`src/rtl/prog_loader_pkg.sv`:
```
// rtl/prog_loader_pkg.sv - shared state type, packet width and mode helpers for the image loader
package prog_loader_pkg;

  typedef enum logic [2:0] {
    IDLE,
    SETUP0,
    SETUP1,
    SHIFT,
    GAP,
    STALL,
    FIN
  } loader_state_t;

  // All-ones run code; users keep the low MODE_W bits
  localparam logic [31:0] RUN_MODE = '1;

  // Packet is {frame, data, addr}
  function automatic int pkt_width(input int data_w, input int addr_w);
    return 1 + data_w + addr_w;
  endfunction

  // Segment s is loaded under mode code s+1 (0 is reserved for idle)
  function automatic int seg_mode(input int s);
    return s + 1;
  endfunction

endpackage

```
`src/rtl/loader_piso.sv`:
```
// rtl/loader_piso.sv - parallel-load, LSB-first shift register with bit counter and last-bit flag
module loader_piso #(
  parameter int W = 13
) (
  input  logic         clk,
  input  logic         rst,
  input  logic         load,
  input  logic         shift,
  input  logic [W-1:0] din,
  output logic         dout,
  output logic         last
);

  localparam int CNT_W = (W > 1) ? $clog2(W) : 1;

  logic [W-1:0]     sr;
  logic [CNT_W-1:0] cnt;

  // Load a new packet or move the next bit down to the output position
  always_ff @(posedge clk or posedge rst) begin
    if (rst) begin
      sr  <= '0;
      cnt <= '0;
    end else if (load) begin
      sr  <= din;
      cnt <= '0;
    end else if (shift) begin
      sr  <= {1'b0, sr[W-1:1]};
      cnt <= cnt + CNT_W'(1);
    end
  end

  assign dout = sr[0];
  assign last = (cnt == CNT_W'(W - 1));

endmodule

```
`src/rtl/prog_loader.sv`:
```
// rtl/prog_loader.sv - serial image loader FSM; PROG_LOADER_PARITY_EN selects even-parity frame bit
module prog_loader
  import prog_loader_pkg::*;
#(
  parameter  int DATA_W = 8,
  parameter  int ADDR_W = 4,
  parameter  int N_SEG  = 2,
  localparam int MODE_W = $clog2(N_SEG + 2),
  localparam int SEG_W  = (N_SEG > 1) ? $clog2(N_SEG) : 1
) (
  input  logic              clk,
  input  logic              rst,
  input  logic              drive,
  input  logic [N_SEG-1:0]  seg_en,
  output logic [SEG_W-1:0]  img_seg,
  output logic [ADDR_W-1:0] img_addr,
  input  logic [DATA_W-1:0] img_data,
  input  logic              done_in,
  output logic              mosi_out,
  output logic [MODE_W-1:0] mode_out,
  output logic              done_out,
  output logic              busy
);

  localparam int                PKT_W    = pkt_width(DATA_W, ADDR_W);
  localparam logic [MODE_W-1:0] RUN_CODE = RUN_MODE[MODE_W-1:0];
  localparam logic [ADDR_W-1:0] ADDR_MAX = '1;

  loader_state_t     state_q, state_d;
  logic [SEG_W-1:0]  seg_q, seg_d;
  logic [ADDR_W-1:0] addr_q, addr_d;
  logic [N_SEG-1:0]  mask_q, mask_d;
  logic              done_seen_q, done_seen_d;

  logic [N_SEG-1:0]  scan_mask;
  int                scan_start;
  logic              scan_found;
  logic [SEG_W-1:0]  scan_idx;

  logic [MODE_W-1:0] seg_code;
  logic              frame_bit;
  logic [PKT_W-1:0]  pkt_word;
  logic              piso_load, piso_shift, piso_dout, piso_last;

  assign img_seg  = seg_q;
  assign img_addr = addr_q;
  assign seg_code = MODE_W'(seg_mode(int'(seg_q)));

`ifdef PROG_LOADER_PARITY_EN
  assign frame_bit = ^{img_data, addr_q};
`else
  assign frame_bit = 1'b0;
`endif

  assign pkt_word = {frame_bit, img_data, addr_q};

  loader_piso #(.W(PKT_W)) u_piso (
    .clk   (clk),
    .rst   (rst),
    .load  (piso_load),
    .shift (piso_shift),
    .din   (pkt_word),
    .dout  (piso_dout),
    .last  (piso_last)
  );

  // Lowest enabled segment at or above the scan start (fresh mask in IDLE, latched mask otherwise)
  always_comb begin
    scan_mask  = (state_q == IDLE) ? seg_en : mask_q;
    scan_start = (state_q == IDLE) ? 0 : int'(seg_q) + 1;
    scan_found = 1'b0;
    scan_idx   = '0;
    for (int i = N_SEG - 1; i >= 0; i--) begin
      if (scan_mask[i] && (i >= scan_start)) begin
        scan_found = 1'b1;
        scan_idx   = SEG_W'(i);
      end
    end
  end

  // State, segment/address counters, latched enable mask and done flag
  always_ff @(posedge clk or posedge rst) begin
    if (rst) begin
      state_q     <= IDLE;
      seg_q       <= '0;
      addr_q      <= '0;
      mask_q      <= '0;
      done_seen_q <= 1'b0;
    end else begin
      state_q     <= state_d;
      seg_q       <= seg_d;
      addr_q      <= addr_d;
      mask_q      <= mask_d;
      done_seen_q <= done_seen_d;
    end
  end

  // Next-state logic and outputs decoded from registered state
  always_comb begin
    state_d     = state_q;
    seg_d       = seg_q;
    addr_d      = addr_q;
    mask_d      = mask_q;
    done_seen_d = done_seen_q;
    piso_load   = 1'b0;
    piso_shift  = 1'b0;
    mode_out    = '0;
    mosi_out    = 1'b0;
    done_out    = 1'b0;
    busy        = 1'b0;
    case (state_q)
      IDLE: begin
        done_seen_d = 1'b0;
        if (drive) begin
          mask_d = seg_en;
          addr_d = '0;
          if (scan_found) begin
            seg_d   = scan_idx;
            state_d = SETUP0;
          end else begin
            seg_d   = '0;
            state_d = STALL;
          end
        end
      end
      SETUP0: begin
        busy     = 1'b1;
        mode_out = seg_code;
        state_d  = SETUP1;
      end
      SETUP1: begin
        busy      = 1'b1;
        mode_out  = seg_code;
        piso_load = 1'b1;
        state_d   = SHIFT;
      end
      SHIFT: begin
        busy       = 1'b1;
        mode_out   = seg_code;
        mosi_out   = piso_dout;
        piso_shift = 1'b1;
        if (piso_last) begin
          state_d = GAP;
        end
      end
      GAP: begin
        busy = 1'b1;
        if (addr_q == ADDR_MAX) begin
          addr_d = '0;
          if (scan_found) begin
            seg_d   = scan_idx;
            state_d = SETUP0;
          end else begin
            state_d = STALL;
          end
        end else begin
          addr_d  = addr_q + ADDR_W'(1);
          state_d = SETUP0;
        end
      end
      STALL: begin
        busy     = 1'b1;
        mode_out = RUN_CODE;
        state_d  = FIN;
      end
      FIN: begin
        done_out = 1'b1;
        mode_out = done_seen_q ? '0 : RUN_CODE;
        if (done_in) begin
          done_seen_d = 1'b1;
        end
        if (!drive) begin
          done_seen_d = 1'b0;
          state_d     = IDLE;
        end
      end
      default: begin
        state_d = IDLE;
      end
    endcase
    // Dropping drive while loading abandons the sequence
    if (busy && !drive) begin
      state_d    = IDLE;
      seg_d      = '0;
      addr_d     = '0;
      piso_load  = 1'b0;
      piso_shift = 1'b0;
    end
  end

endmodule

```
`config.mk`:
```
export PLATFORM = asap7
export DESIGN_NAME = prog_loader
export DESIGN_NICKNAME = d
export VERILOG_FILES = /design/src/rtl/prog_loader_pkg.sv /design/src/rtl/loader_piso.sv /design/src/rtl/prog_loader.sv
export SDC_FILE = /design/constraint.sdc
export NUM_CORES = 1
export LEC_CHECK = 0
export BUFFER_PORTS_ARGS = -buffer_cell BUFx2_ASAP7_75t_R
export CAP_MARGIN = 20
export CORE_ASPECT_RATIO = 0.5
export CORE_MARGIN = 1.5
export CORE_UTILIZATION = 62
export CORNER = WC
export DETAILED_ROUTE_END_ITERATION = 7
export GPL_TIMING_DRIVEN = 1
export PLACE_DENSITY = 0.85
export SYNTH_ARGS = -nofsm -noshare
export SYNTH_HDL_FRONTEND = slang
export SYNTH_SLANG_ARGS = --single-unit
```
`constraint.sdc`:
```
# times in ps, capacitances in fF
create_clock -name clk -period 859 [get_ports clk]
set_input_delay 171.8 -clock clk [delete_from_list [all_inputs] [get_ports clk]]
set_output_delay 171.8 -clock clk [all_outputs]
set_load 0.5 [all_outputs]
```
==> results of run 1 <==
==> how the worst max path moves through the flow <==
stage          startpoint     endpoint  slack (ps)  cells after the start
3_5_place_dp   state_q[2]  mode_out[0]         343                      5
6_report       state_q[2]  mode_out[1]         234                      5
4_1_cts        state_q[2]  mode_out[0]         242                      5
3_3_place_gp   state_q[2]  mode_out[0]         351                      5
2_1_floorplan  state_q[0]  mode_out[0]         418                      4
5_1_grt        state_q[2]  mode_out[0]         219                      5
==> synthesized netlist by cell type, drive strengths merged, types with 3 or more instances <==
cell,n
AOI21,9
OR4,3
OAI21,3
AO21,22
NAND2,16
OR3,7
NOR2,4
INV,27
DFFASRHQN,26
BUF,11
AND3,10
OA21,3
OA211,13
==> final cells by class <==
| cell class | count | area, um^2 | share of cell area [%] |
|---|---|---|---|
| multi-input combinational | 103 | 10.6 | 41.1 |
| tie | 26 | 1.14 | 4.40 |
| clock inverter | 1 | 0.0729 | 0.282 |
| timing repair buffer | 25 | 1.82 | 7.06 |
| inverter | 27 | 1.24 | 4.80 |
| clock buffer | 3 | 0.219 | 0.847 |
| tap | 30 | 0.875 | 3.39 |
| sequential | 26 | 9.86 | 38.2 |
==> stage by stage <==
| step | instances | power (uW) | area (um^2) |
|---|---|---|---|
| floorplan | 193 | 67.2 | 23.9 |
| global placement | 237 | 71.1 | 25.5 |
| detailed placement | 237 | 71.6 | 25.5 |
| CTS | 241 | 83.3 | 25.8 |
| global route | 241 | 86.3 | 25.8 |
| finish | 241 | 83.4 | 25.8 |
==> state kept, by name, summed over array words and instances (netlist names) <==
signal / flops
img_seg: 1
u_piso.cnt: 4
done_seen_q: 1
u_piso.sr: 12
state_q: 3
mask_q: 1
img_addr: 4
==> worst reg2reg max path: cells and delay by family (launching register included) <==
| family | cells | stage delay (ps) |
|---|---|---|
| compound gates | 2 | 52 |
| buf+inv | 1 | 55 |
| flops | 1 | 183 |
| simple gates | 2 | 176 |
==> routing by layer <==
metal  vias to the layer above  GRT usage [%]  routed length, um
M1                         632              -                  -
M2                         919           15.1                157
M3                         124           11.3                192
M4                          14           2.87                 58
M5                           0          0.942                  7
M6                           0              0                  0
M7                           -              0                  0
==> kinds of logic after synthesis <==
logic type      share of synthesized area, %
xor+xnor                               0.703
other cells                            0.192
simple gates                            18.9
compound gates                          26.8
flops                                   43.2
buf+inv                                 10.2
==> power groups by stage <==
stage                     Clock (uW)  Combinational, uW  Sequential, uW
after floorplan                    0               26.4            40.8
after global placement             0               28.6            42.5
after detailed placement           0               29.0            42.6
after CTS                       12.2               29.1            42.0
after global routing            12.9               30.7            42.6
final                           12.1               29.2            42.1
==> metrics.cfg, run 1 <==
[floorplan]
start_util_pct = 66.0
core_area_um2 = 34.6
die_w_um = 11.6
die_area_um2 = 84.4
die-height_um = 7.29
rows = 15
io_pins = 24

[sta]
fin_crit_ps = 625
slew_violations = 0
hold-worst-slack_ps = 80.4
finalSetupTns_ps = 0
hold_viol_final = 0
timing.final.ws_setup_ps = 234
tightest_slew_ps = 196
fmaxAchievable_ghz = 1.60
fin_crit_sh_pct = 72.7
finClkSkew_ps = 8.74
relSlewSlack_pct = 38.7
rsz0062_at_grt = false
setup_viol = 0

[cts]
clk_pin_slew_worst_paths_ps = 72
worstSkewPairLatency_ps = 78
cts_setup_buffers = 0
cts-resized-gates = 0
cts_tree = built
cts_buffers = 3
cts_hold_buf = 0
h-tree-depth = 1
cts_root_buf = BUFx2
cts_buffer_depth = 2
clock-sinks = 26

[final_layout]
nFillCells = 189
final_common_cell = BUFx2
syn2layout_area_growth_pct = 13.2
antennaDiodeCount = 0
drive_gt1_share_pct = 30.3
final_cell_mix = 28 x BUFx2, 26 x DFFASRHQNx1, 26 x TIEHIx1
finish.utilization_pct = 74.7
nets = 226

[worst_setup_path]
crit_type = register to output pin
slowest_delay_ps = 183
arrival_ps = 453
worstReg2RegStart = state_q[2]
cp-end-kind = output pin
rrSetupSlack_ps = 362
cp_num_buf_inv = 1
cp_cell_sequence = NOR2x1 > OA21x2 > AO21x1 > AOI21x1 > BUFx2
rr_endpoint = u_piso.cnt[2]
startpoint_type = register
critPathRequiredTime_ps = 687
r2r_cells = 5
cp_max_fo = 12
cp_top_family = flip-flops
critPathSlowestCell = DFFASRHQNx1

[power_and_ir_drop]
switchingPower_uw = 31.1
clockPowerShare_pct = 14.5
netSwitchingFraction_pct = 37.3
seqPwrFrac_pct = 50.4
ir_drop_mv = 0.801
power_density_nw_per_um2 = 3230
p_leak_uw = 0.242
pwr-share-comb_pct = 35.1
intPower_uw = 52.1

[placed_design]
place_congestion = 0.527
place_ws_ps = 343
dpl.hpwl_um = 302
port_buffers = 23

[logic_synthesis]
netlist_area_um2 = 22.8
ys_warn_count = 1
synth.avg_cell_area_um2 = 0.136
synthTopCellsByArea = DFFASRHQNx1 43%, AO21x1 6.9%, OA211x2 6.6%
yosys.area.top_type_share_pct = 43.2
async_reset_ff_share_pct = 100
synth_ff_type = DFFASRHQNx1
ys_types = 31
ys_seq_area_share_pct = 43.2
syn_inst = 168
ys_seq_elements = 26
synth_top_area_cell = DFFASRHQNx1

[route]
drc_errors = 0
wire_per_inst_um = 1.73
drt-vias-per-instance = 7.01
drt_iter0_drc = 58
antenna_left = 0
drtPass1Iterations = 3
vias = 1689
wl_um = 416

[worst_hold_path]
hold_class = register to register
hold_end = u_piso.sr[9]
min_path_cells = 1
hold_start = u_piso.sr[9]

[global_routing]
grt_max_degree = 27
track_usage_pct = 6.20
grt_pass1_vias = 1499
overflow = 0
grt_pass1_wl_um = 699

[flow_run]
maxCapViolations = 0

[status]
status = complete, no violations

(Power assumes the default switching activity.)
==> run 2, diff against run 1 <==
--- a/config.mk
+++ b/config.mk
@@ -9,11 +9,11 @@
 export CAP_MARGIN = 20
 export CORE_ASPECT_RATIO = 0.5
 export CORE_MARGIN = 1.5
-export CORE_UTILIZATION = 62
+export CORE_UTILIZATION = 57
 export CORNER = WC
 export DETAILED_ROUTE_END_ITERATION = 7
 export GPL_TIMING_DRIVEN = 1
-export PLACE_DENSITY = 0.85
+export PLACE_DENSITY = 0.79
 export SYNTH_ARGS = -nofsm -noshare
 export SYNTH_HDL_FRONTEND = slang
 export SYNTH_SLANG_ARGS = --single-unit
==> constraint.sdc (replaced) <==
# times in ps, capacitances in fF
create_clock -name clk -period 653 [get_ports clk]
set_input_delay 130.6 -clock clk [delete_from_list [all_inputs] [get_ports clk]]
set_output_delay 130.6 -clock clk [all_outputs]
set_load 0.5 [all_outputs]
==> run 2 against run 1 <==
  * Flip-flop and latch count unchanged
  * Critical path depth unchanged
  * Non-clock buffer count unchanged
  * Routed wire length down 0.48%
  * Clock power up 34%
  * Utilization down 7.5 points
  * Combinational power up 31%
  * Sequential power up 32%
  * Global-route usage down 0.15 points
  * Power up 32%
  * Count of clock-buffer cells in the layout unchanged
  * Critical endpoint unchanged
  * Largest cell class unchanged
==> metrics.cfg, run 2 (same netlist as run 1, synthesis figures left out) <==
[final_layout]
fin_cells = 243  ; +0.83%
nFillCells = 201  ; +6.3%
nets = 226  ; unchanged
antennaDiodeCount = 0  ; unchanged
largest_register_ffs = 12  ; unchanged
syn2layout_area_growth_pct = 13.4
multi_input_area_um2 = 10.6  ; unchanged
seq_area_um2 = 9.86  ; unchanged
final_cell_mix = 28 x BUFx2, 26 x DFFASRHQNx1, 26 x TIEHIx1
drive_gt1_share_pct = 30.3  ; unchanged
design_area_um2 = 25.9  ; +0.23%
top_register = u_piso.sr
final_common_cell = BUFx2

[worst_setup_path]
arrival_ps = 444  ; -9 ps
cp_max_fo = 12  ; unchanged
cp_top_family = flip-flops
crit_type = register to output pin
slowest_delay_ps = 179  ; -4 ps
crit_cells = 5  ; unchanged
r2r_cells = 5  ; unchanged
critPathRequiredTime_ps = 522  ; -165 ps
startpoint_type = register
cp-end-kind = output pin
critPathSlowestCell = DFFASRHQNx1
cp_num_buf_inv = 1  ; unchanged
cp_cell_sequence = NOR2x1 > OA21x2 > AO21x1 > AOI21x1 > BUFx2

[cts]
cts-resized-gates = 0  ; unchanged
cts_buffer_depth = 2  ; unchanged
clock-sinks = 26  ; unchanged
cts_root_buf = BUFx2
clk_pin_slew_worst_paths_ps = 72  ; about the same
cts_setup_buffers = 0  ; unchanged
cts_hold_buf = 0  ; unchanged
cts_tree = built
worstSkewPairLatency_ps = 78  ; about the same
h-tree-depth = 1  ; unchanged
cts_buffers = 3  ; unchanged

[flow_run]
maxCapViolations = 0  ; unchanged

[floorplan]
io_pins = 24  ; unchanged
die_area_um2 = 89.3  ; +5.8%
die_w_um = 11.9  ; +3.2%
core_area_um2 = 38.5  ; +11%
start_util_pct = 59.3  ; -6.8 points
rows = 16  ; +1
die-height_um = 7.47  ; +2.5%

[sta]
fmaxAchievable_ghz = 1.74
timing.final.ws_setup_ps = 78.7  ; -156 ps
tightest_slew_ps = 188  ; -7.66 ps
relSlewSlack_pct = 41.1  ; +2.4 points
slew_violations = 0  ; unchanged
finalSetupTns_ps = 0  ; unchanged
finClkSkew_ps = 7.83  ; -0.919 ps
fin_crit_sh_pct = 87.9
hold_viol_final = 0  ; unchanged
rsz0062_at_grt = false
setup_viol = 0  ; unchanged
hold-worst-slack_ps = 78.2  ; -2.25 ps
fin_crit_ps = 574

[route]
drt-vias-per-instance = 6.73  ; -4.0%
drt_iter0_drc = 73  ; +26%
drtPass1Iterations = 4  ; +1
drc_errors = 0  ; unchanged
antenna_left = 0  ; unchanged
vias = 1635  ; -3.2%
wl_um = 414  ; -0.48%
wire_per_inst_um = 1.70  ; -1.3%

[placed_design]
port_buffers = 23  ; unchanged
place_ws_ps = 179  ; -164 ps
placed_cell_area_um2 = 25.6  ; +0.23%
place_inst = 239  ; +0.84%
place_congestion = 0.517  ; -1.8%
dpl.hpwl_um = 313  ; +3.8%

[power_and_ir_drop]
power_density_nw_per_um2 = 4240  ; +31%
p_leak_uw = 0.242  ; unchanged
ir_drop_mv = 1.36  ; +70%

[global_routing]
overflow = 0  ; unchanged
grt_pass1_vias = 1550  ; +3.4%
grt_pass1_wl_um = 717  ; +2.6%
grt_max_degree = 27  ; unchanged
track_usage_pct = 6.05  ; -0.15 points

[worst_hold_path]
hold_class = input pin to register
min_path_cells = 2  ; +1

[status]
status = complete, no violations

[run 2: cell counts in the layout (fill, tap and decap cells not counted)]
No cell type changed its count.
[run 2: cell type report]
| cell class | count | share of cell area [%] |
|---|---|---|
| sequential | 26 | 38.1 |
| timing repair buffer | 25 | 7.04 |
| tie | 26 | 4.39 |
| multi-input combinational | 103 | 41.0 |
| clock inverter | 1 | 0.282 |
| clock buffer | 3 | 0.845 |
| inverter | 27 | 4.79 |
| tap | 32 | 3.61 |
[run 2: worst paths after layout]
path                                   start       endpoint  slack (ps)
max in group asynchronous                rst     state_q[0]         496
min in group asynchronous                rst   u_piso.sr[8]         105
worst min-delay path               seg_en[1]      mask_q[1]          78
worst max register to register    state_q[2]  u_piso.cnt[2]         172
worst min register to register  u_piso.sr[8]   u_piso.sr[8]          80
worst max-delay path              state_q[2]    mode_out[1]          79
[run 2: power by group]
group	switching [uW]	leakage (uW)	internal [uW]
Sequential	10.6	0.0597	44.7
Combinational	18.5	0.179	19.4
Clock	11.9	0.00389	4.32
[run 2: metal layers]
metal | vias to the layer above | GRT usage (%) | wire [um]
M1 | 632 | - | -
M2 | 892 | 13.5 | 148
M3 | 96 | 11.6 | 198
M4 | 15 | 3.30 | 56
M5 | 0 | 1.30 | 11
M6 | 0 | 0 | 0
M7 | - | 0 | 0
[run 2: metrics by stage]
stage	power, uW	utilization (%)
5_1_grt	114	67.2
3_3_place_gp	93.7	66.5
6_report	110	67.2
3_5_place_dp	94.3	66.5
4_1_cts	110	67.2
2_1_floorplan	88.3	-
